### src/rtl/ps2_ascii_source.sv
// PS/2 keyboard receiver with a scan-code-set-2 to ASCII decoder.
// Turns PS/2 frames into one-cycle ASCII strobes for a character display.
//
// Ports:
//   clk_25M   - system clock, the only clock domain
//   rst       - synchronous, active-high reset
//   ps2_clk   - asynchronous PS/2 clock line from the keyboard
//   ps2_data  - asynchronous PS/2 data line from the keyboard
//   ascii     - decoded character; holds its last value between strobes
//   ascii_val - one-cycle strobe qualifying ascii (no backpressure)
//   frame_err - one-cycle pulse on start, parity, stop or timeout error
module ps2_ascii_source #(
    parameter int unsigned p_timeout_cycles = 25000
) (
    input  logic       clk_25M,
    input  logic       rst,
    input  logic       ps2_clk,
    input  logic       ps2_data,
    output logic [7:0] ascii,
    output logic       ascii_val,
    output logic       frame_err
);

    localparam int unsigned TMO_W = $clog2(p_timeout_cycles + 1);
    localparam logic [TMO_W-1:0] TMO_LAST = TMO_W'(p_timeout_cycles - 1);

    typedef enum logic [1:0] {
        ST_IDLE,
        ST_DATA,
        ST_PARITY,
        ST_STOP
    } state_e;

    state_e           state_q;
    logic [1:0]       clk_sync_q;
    logic [1:0]       data_sync_q;
    logic             clk_prev_q;
    logic [2:0]       bit_cnt_q;
    logic [7:0]       shift_q;
    logic             parity_q;
    logic [TMO_W-1:0] tmo_q;
    logic             break_pend_q;
    logic             ext_pend_q;
    logic             shift_l_q;
    logic             shift_r_q;
    logic [7:0]       ascii_q;
    logic             ascii_val_q;
    logic             frame_err_q;

    logic       fall_c;
    logic       bit_c;
    logic       parity_ok_c;
    logic [7:0] map_char_c;
    logic       map_hit_c;
    logic       map_letter_c;
    logic [7:0] out_char_c;

    // Falling edge of the synchronized PS/2 clock; data is sampled only here.
    assign fall_c      = clk_prev_q & ~clk_sync_q[1];
    assign bit_c       = data_sync_q[1];
    assign parity_ok_c = ^{shift_q, parity_q};

    // Make-code lookup for scan code set 2; 8'h00 means unmapped.
    always_comb begin
        map_char_c = 8'h00;
        case (shift_q)
            8'h1C: map_char_c = 8'h61;  // a
            8'h32: map_char_c = 8'h62;  // b
            8'h21: map_char_c = 8'h63;  // c
            8'h23: map_char_c = 8'h64;  // d
            8'h24: map_char_c = 8'h65;  // e
            8'h2B: map_char_c = 8'h66;  // f
            8'h34: map_char_c = 8'h67;  // g
            8'h33: map_char_c = 8'h68;  // h
            8'h43: map_char_c = 8'h69;  // i
            8'h3B: map_char_c = 8'h6A;  // j
            8'h42: map_char_c = 8'h6B;  // k
            8'h4B: map_char_c = 8'h6C;  // l
            8'h3A: map_char_c = 8'h6D;  // m
            8'h31: map_char_c = 8'h6E;  // n
            8'h44: map_char_c = 8'h6F;  // o
            8'h4D: map_char_c = 8'h70;  // p
            8'h15: map_char_c = 8'h71;  // q
            8'h2D: map_char_c = 8'h72;  // r
            8'h1B: map_char_c = 8'h73;  // s
            8'h2C: map_char_c = 8'h74;  // t
            8'h3C: map_char_c = 8'h75;  // u
            8'h2A: map_char_c = 8'h76;  // v
            8'h1D: map_char_c = 8'h77;  // w
            8'h22: map_char_c = 8'h78;  // x
            8'h35: map_char_c = 8'h79;  // y
            8'h1A: map_char_c = 8'h7A;  // z
            8'h45: map_char_c = 8'h30;  // 0
            8'h16: map_char_c = 8'h31;  // 1
            8'h1E: map_char_c = 8'h32;  // 2
            8'h26: map_char_c = 8'h33;  // 3
            8'h25: map_char_c = 8'h34;  // 4
            8'h2E: map_char_c = 8'h35;  // 5
            8'h36: map_char_c = 8'h36;  // 6
            8'h3D: map_char_c = 8'h37;  // 7
            8'h3E: map_char_c = 8'h38;  // 8
            8'h46: map_char_c = 8'h39;  // 9
            8'h29: map_char_c = 8'h20;  // space
            8'h5A: map_char_c = 8'h0A;  // enter
            8'h66: map_char_c = 8'h08;  // backspace
            default: map_char_c = 8'h00;
        endcase
    end

    assign map_hit_c    = (map_char_c != 8'h00);
    assign map_letter_c = (map_char_c >= 8'h61) && (map_char_c <= 8'h7A);
    // Only letters respond to shift.
    assign out_char_c   = (map_letter_c && (shift_l_q || shift_r_q)) ?
                          (map_char_c - 8'h20) : map_char_c;

    // Synchronizers, frame FSM, timeout and decoder flags.
    always_ff @(posedge clk_25M) begin
        if (rst) begin
            state_q      <= ST_IDLE;
            clk_sync_q   <= 2'b11;
            data_sync_q  <= 2'b11;
            clk_prev_q   <= 1'b1;
            bit_cnt_q    <= 3'd0;
            shift_q      <= 8'h00;
            parity_q     <= 1'b0;
            tmo_q        <= '0;
            break_pend_q <= 1'b0;
            ext_pend_q   <= 1'b0;
            shift_l_q    <= 1'b0;
            shift_r_q    <= 1'b0;
            ascii_q      <= 8'h00;
            ascii_val_q  <= 1'b0;
            frame_err_q  <= 1'b0;
        end else begin
            ascii_val_q <= 1'b0;
            frame_err_q <= 1'b0;
            clk_sync_q  <= {clk_sync_q[0], ps2_clk};
            data_sync_q <= {data_sync_q[0], ps2_data};
            clk_prev_q  <= clk_sync_q[1];

            // Inter-edge timeout: abandon a stalled frame.
            if (fall_c) begin
                tmo_q <= '0;
            end else if (state_q != ST_IDLE) begin
                if (tmo_q == TMO_LAST) begin
                    state_q     <= ST_IDLE;
                    tmo_q       <= '0;
                    frame_err_q <= 1'b1;
                end else begin
                    tmo_q <= tmo_q + TMO_W'(1);
                end
            end

            if (fall_c) begin
                case (state_q)
                    ST_IDLE: begin
                        if (!bit_c) begin
                            state_q   <= ST_DATA;
                            bit_cnt_q <= 3'd0;
                        end else begin
                            frame_err_q <= 1'b1;
                        end
                    end
                    ST_DATA: begin
                        shift_q   <= {bit_c, shift_q[7:1]};
                        bit_cnt_q <= bit_cnt_q + 3'd1;
                        if (bit_cnt_q == 3'd7) begin
                            state_q <= ST_PARITY;
                        end
                    end
                    ST_PARITY: begin
                        parity_q <= bit_c;
                        state_q  <= ST_STOP;
                    end
                    ST_STOP: begin
                        state_q <= ST_IDLE;
                        if (bit_c && parity_ok_c) begin
                            if (shift_q == 8'hF0) begin
                                break_pend_q <= 1'b1;
                            end else if (shift_q == 8'hE0) begin
                                ext_pend_q <= 1'b1;
                            end else begin
                                break_pend_q <= 1'b0;
                                ext_pend_q   <= 1'b0;
                                if (shift_q == 8'h12) begin
                                    shift_l_q <= ~break_pend_q;
                                end else if (shift_q == 8'h59) begin
                                    shift_r_q <= ~break_pend_q;
                                end else if (!break_pend_q && !ext_pend_q && map_hit_c) begin
                                    ascii_q     <= out_char_c;
                                    ascii_val_q <= 1'b1;
                                end
                            end
                        end else begin
                            frame_err_q <= 1'b1;
                        end
                    end
                    default: state_q <= ST_IDLE;
                endcase
            end
        end
    end

    assign ascii     = ascii_q;
    assign ascii_val = ascii_val_q;
    assign frame_err = frame_err_q;

endmodule

### config.mk
export PLATFORM = asap7
export DESIGN_NAME = ps2_ascii_source
export DESIGN_NICKNAME = d
export VERILOG_FILES = /design/src/rtl/ps2_ascii_source.sv
export SDC_FILE = /design/constraint.sdc
export NUM_CORES = 1
export LEC_CHECK = 0
export ABC_CLOCK_PERIOD_IN_PS = 1570
export BUFFER_PORTS_ARGS = -buffer_cell BUFx3_ASAP7_75t_R
export CORE_MARGIN = 1
export CORE_UTILIZATION = 67
export CORNER = WC
export DETAILED_ROUTE_END_ITERATION = 6
export PLACE_DENSITY = 0.87
export SYNTH_ARGS = -nofsm -noshare
export SYNTH_HDL_FRONTEND = slang
export SYNTH_SLANG_ARGS = --single-unit
### constraint.sdc
# times in ps, capacitances in fF
create_clock -name clk_25M -period 1570 [get_ports clk_25M]
set_input_delay 78.5 -clock clk_25M [delete_from_list [all_inputs] [get_ports clk_25M]]
set_output_delay 78.5 -clock clk_25M [all_outputs]
set_load 2 [all_outputs]
Word level (Yosys, flattened, before mapping):

Memory sizes are Yosys's and may differ from the RTL's. A register that Yosys moved wholly into a read port is not among the register bits.
Index checks and enable logic that the tools add are counted.
Widths: inputs -> output; s select.

* memory bits (read-only): 896
* word-level logic and storage cells: 90
* memories kept: 1
* register bits: 48

Memories
* (name not given): depth 128, width 7, read ports 1, clocked after Yosys merged registers in 1, write ports 0, RTL line 66 `case (shift_q)`

* mux-type cells: 25
* reductions and logical operators: 23
* bitwise gates (word level): 10
* add/sub/neg operators: 3
* $lt $le $gt $ge: 2
* eq/ne operators: 11

Operators by type and width (count)
* $eq 8x8->1 const B: 2
* $mux 8: 2
* $add 15x1->15 const B: 1
* $eq 15x15->1 const B: 1
* $mux 15: 1
* $mux 7: 2
* $mux 2: 6
* $mux 1: 10
* $not 1->1: 9
* $reduce_xor 9->1: 1
* $eq 8x5->1 const B: 1
* $eq 8x7->1 const B: 1
* $ge 8x7->1 const B: 1
* $le 8x7->1 const B: 1
* $pmux 2 s4: 1
* $reduce_and 4->1: 2
* $reduce_and 8->1: 1
* $reduce_bool 8->1: 1
* $reduce_or 8->1: 1
* $sub 8x6->8 const B: 1
* $reduce_and 7->1: 1
* $pmux 3 s2: 1
* $reduce_and 6->1: 1
* $logic_and 1x1->1: 5
* 15 further kinds: 20

Longest topological paths before layout:

* depth in word-level cells: 7
* gate-level depth with buffers: 11
* gate-level depth less buffers: 8

Worst setup path before layout:

Ideal clock, no wire load.

* path kind: reg-to-reg
* from: register state_q[1]
* to: register tmo_q[14]
* stages on the path, launching flop included: 9
* required time: 1541.6 ps
* path buffers: 1
* setup time: 28.4 ps
* slack: 1046.8 ps
* arrival: 494.8 ps
* path through: DFFHQNx1 BUFx6f AO211x2 OR5x1 OR4x1 OR2x2 OR4x1 XNOR2x1 AND2x2

* longest elaborated chain between the ends: 1

RTL lines
* start: declaration: RTL line 34 `state_e state_q;`
* start signal: assignment: RTL line 119 `state_q <= ST_IDLE;`
* start signal: assignment: RTL line 146 `state_q <= ST_IDLE;`
* start signal: assignment: RTL line 158 `state_q <= ST_DATA;`
* $reduce_bool 2->1: RTL line 144 `end else if (state_q != ST_IDLE) begin`
* end signal: assignment: RTL line 150 `tmo_q <= tmo_q + TMO_W'(1);`
* end: declaration: RTL line 41 `logic [TMO_W-1:0] tmo_q;`

Every way passes these cells.
A chain may end at the register's enable or synchronous reset.

==> impl_metrics.csv <==
group,metric,value,unit
routing,vias_per_cell,7.84,
yosys,synthArstFlopShare,0,%
routing,drt_iter0_drc,152,
clock_tree,path_clk_slew,79,ps
yosys,syn_nets,428,
run,drv_cap,0,
global_route,grt_start_max_net_pins,40,
yosys,synth.yosys.seq_area_share,31.2,%
pwr,comb_power_share,4.0,%
worst_setup_path,critPathMaxFanout,20,
yosys,yosysMostFrequentCell,"DFFHQNx1",
timing,setup_tns,0,ps
worst_setup_path,crit_type,"flop to flop",
yosys,synth_commonest_cells,"DFFHQNx1 (54), INVx1 (39), AND3x1 (30), OR3x1 (30)",
worst_setup_path,path_buf_inv,2,
global_route,grt_pass1_wl,1.44,mm
pwr,p_switching,12.2,uW
timing,final-hold-violation-count,0,
pwr,powerDensity,1110,mW/mm^2
final_layout,seq_area,15.7,sq um
routing,drc_errors,0,
routing,num_vias,3732,
floorplanning,rows,31,
pwr,p_leak,0.736,uW
yosys,syn-cell-area,50.5,sq um
yosys,avgSynthCellArea,0.119,sq um
worst_setup_path,cp.required,1664,ps
routing,route.m3.wl,432,microns
timing,worst_hold_slack,31.7,ps
yosys,synth_seq_cells,54,
routing,wl_m2,336,microns
pwr,vdd_drop_max,0.457,mV
placed_design,port_buffers,12,
final_layout,area_growth,4.07,%
pwr,pwr-share-clk,40.7,%
final_layout,diodes,0,
timing,fin_crit,801,ps
global_route,grt_pass1_vias,3208,
pwr,switching_share,20.7,%
global_route,track_usage,9.55,%
worst_setup_path,crit_chain,"INVx2 -> OR4x1 -> AOI21x1 -> INVx1 -> AND2x2 -> AO32x1 -> OA211x2 -> OR3x1",
timing,worst_clock_skew,11.9,ps
clock_tree,htree_levels,2,
clock_tree,clk_latency,93,ps
yosys,synth_top_area_cell,"DFFHQNx1",
routing,wl_m4,105,microns
yosys,netlist-cell-type-count,34,
yosys,synth_fa_ha_area_share,0,%
yosys,yosysWarnings,1,
final_layout,instances_no_fill,476,
final_layout,fillCellCount,397,
routing,firstDrtPassIters,4,
yosys,synthTopCellsByArea,"DFFHQNx1 (31%), AND3x1 (5.2%), OR3x1 (5.2%)",
worst_setup_path,crit_arrival,895,ps
yosys,synth_comb_area_leader,"simple AND/OR/NAND/NOR gates",
timing,relSlewSlack,17.6,%
placed_design,dp.cells,466,
floorplanning,die-area,114,sq um
yosys,yosys.area.top_type_share,31.2,%
floorplanning,core,72.3,sq um
timing,rsz0062_at_grt,"false",
timing,setup_viol,0,
outcome,status,"finished, final reports clean",
min_path,hp-class,"primary input to flop",
clock_tree,cts.sinks,54,
final_layout,nNetsFinal,417,
yosys,syn_inst,424,
worst_setup_path,endpoint_kind,"flop",
timing,finalCritPeriodShare,51.0,%
clock_tree,ctsRootBufferMaster,"BUFx2",
timing,finalMaxSlewViolations,0,
timing,fmax,1.25,GHz
placed_design,post-dp-hpwl,626,microns
floorplanning,die_h,10.7,microns
yosys,synth-compound-area-share,22.1,%
yosys,dominantRegCellSynth,"DFFHQNx1",
clock_tree,tritoncts,"built",
pwr,power.internal,45.7,uW
pwr,power_frac_seq,55.3,%
routing,ant_nets,0,
clock_tree,numCtsBuffers,5,
floorplanning,initial_core_util,69.9,%
clock_tree,clk_path_buf_depth,2,
worst_setup_path,critPathLaunchType,"flop",
worst_setup_path,critPathTopFamily,"simple AND/OR/NAND/NOR gates",
placed_design,place.gp.congestion,0.560,
floorplanning,io_pins,14,
final_layout,multi_input_area,30.3,sq um
final_layout,drive_gt1_share,26.6,%
floorplanning,fp.dieW,10.7,microns
worst_setup_path,slowest_delay,179,ps
worst_setup_path,slowest_stage,"DFFHQNx1",
yosys,synth-simple-area-share,33.1,%
global_route,grt-ovfl-total,0,
timing,worstMarginPinSlew,264,ps
yosys,synthXorXnorAreaFrac,4.79,%
routing,drt-total-wl,884,microns
routing,wl_per_cell,1.86,microns
[path summary, 6_finish.rpt]
check                start            end  slack [ps]  cells past startpoint
max             state_q[1]           flop         769                      8
min                ps2_clk  clk_sync_q[0]          32                      3
max reg2reg     state_q[1]           flop         769                      8
min reg2reg  clk_sync_q[0]  clk_sync_q[1]          65                      1
[final cells by class]
type	instances	area share (%)
inverter	43	3.69
multi-input combinational	294	57.6
sequential	54	30.0
tie	1	0.0832
timing repair buffer	14	2.27
tap	62	3.44
clock buffer	7	2.36
clock inverter	1	0.610
[kinds of logic (layout without fill, tap and decap cells)]
kind of cell	after synthesis	after routing
simple gates	181	181
buf+inv	75	65
xor+xnor	15	15
flops	54	54
other cells	1	1
compound gates	98	98
[power by group through the flow]
| stage | clock (uW) | combinational [uW] | sequential [uW] |
|---|---|---|---|
| finish | 23.9 | 2.36 | 32.4 |
| CTS | 24.1 | 2.28 | 32.4 |
| global route | 25.2 | 2.45 | 32.5 |
| floorplan | 0 | 2.23 | 33.6 |
| detailed placement | 0 | 2.28 | 33.7 |
| global placement | 0 | 2.26 | 33.7 |
[layout by cell type, fill, tap and decap left out, types with 5 or more instances in the layout]
master    netlist  layout
AND4x1         10      10
OA21x2         20      20
OR4x1          22      22
XNOR2x2        10      10
OR3x1          30      30
OA211x2        13      13
OAI21x1         8       8
BUFx3           7      12
AOI21x1        11      11
BUFx2          24       7
AO21x1         27      27
NAND2x1        27      27
AND2x2         21      21
AND5x1         11      11
INVx1          39      39
DFFHQNx1       54      54
AND3x1         30      30
NOR2x1         16      16
OR2x2          11      11
AO32x1          5       5
[repair_timing]
item	CTS	global route
setup buffers	0	0
hold buffers	0	2
endpoints found under the hold margin	0	2
setup endpoints to repair	0	0
gates resized for setup	0	0
[worst min-delay path: cells and delay by family]
kind	cells	cell delay (ps)
buf+inv	2	47
simple gates	1	33
[layer usage]
metal | track usage, % | up-vias | part of all wire, %
M2 | 23.0 | 1989 | 38
M3 | 18.7 | 253 | 49
M7 | 0 | - | 0
M1 | - | 1479 | -
M6 | 0 | 0 | 0
M4 | 2.85 | 11 | 12
M5 | 1.91 | 0 | 1.1
[metrics by stage]
| stage | power, uW | worst slack, ps | util [%] | cell area (sq um) |
|---|---|---|---|---|
| 6_report | 58.6 | 769 | 72.7 | 52.6 |
| 5_1_grt | 60.1 | 752 | 72.7 | 52.6 |
| 4_1_cts | 58.8 | 789 | 72.5 | 52.4 |
| 3_5_place_dp | 36.0 | 799 | 70.3 | 50.9 |
| 3_3_place_gp | 35.9 | 810 | 70.3 | 50.9 |
| 2_1_floorplan | 35.8 | 1047 | - | 50.5 |
No activity file was read; power rests on OpenSTA's default activity.
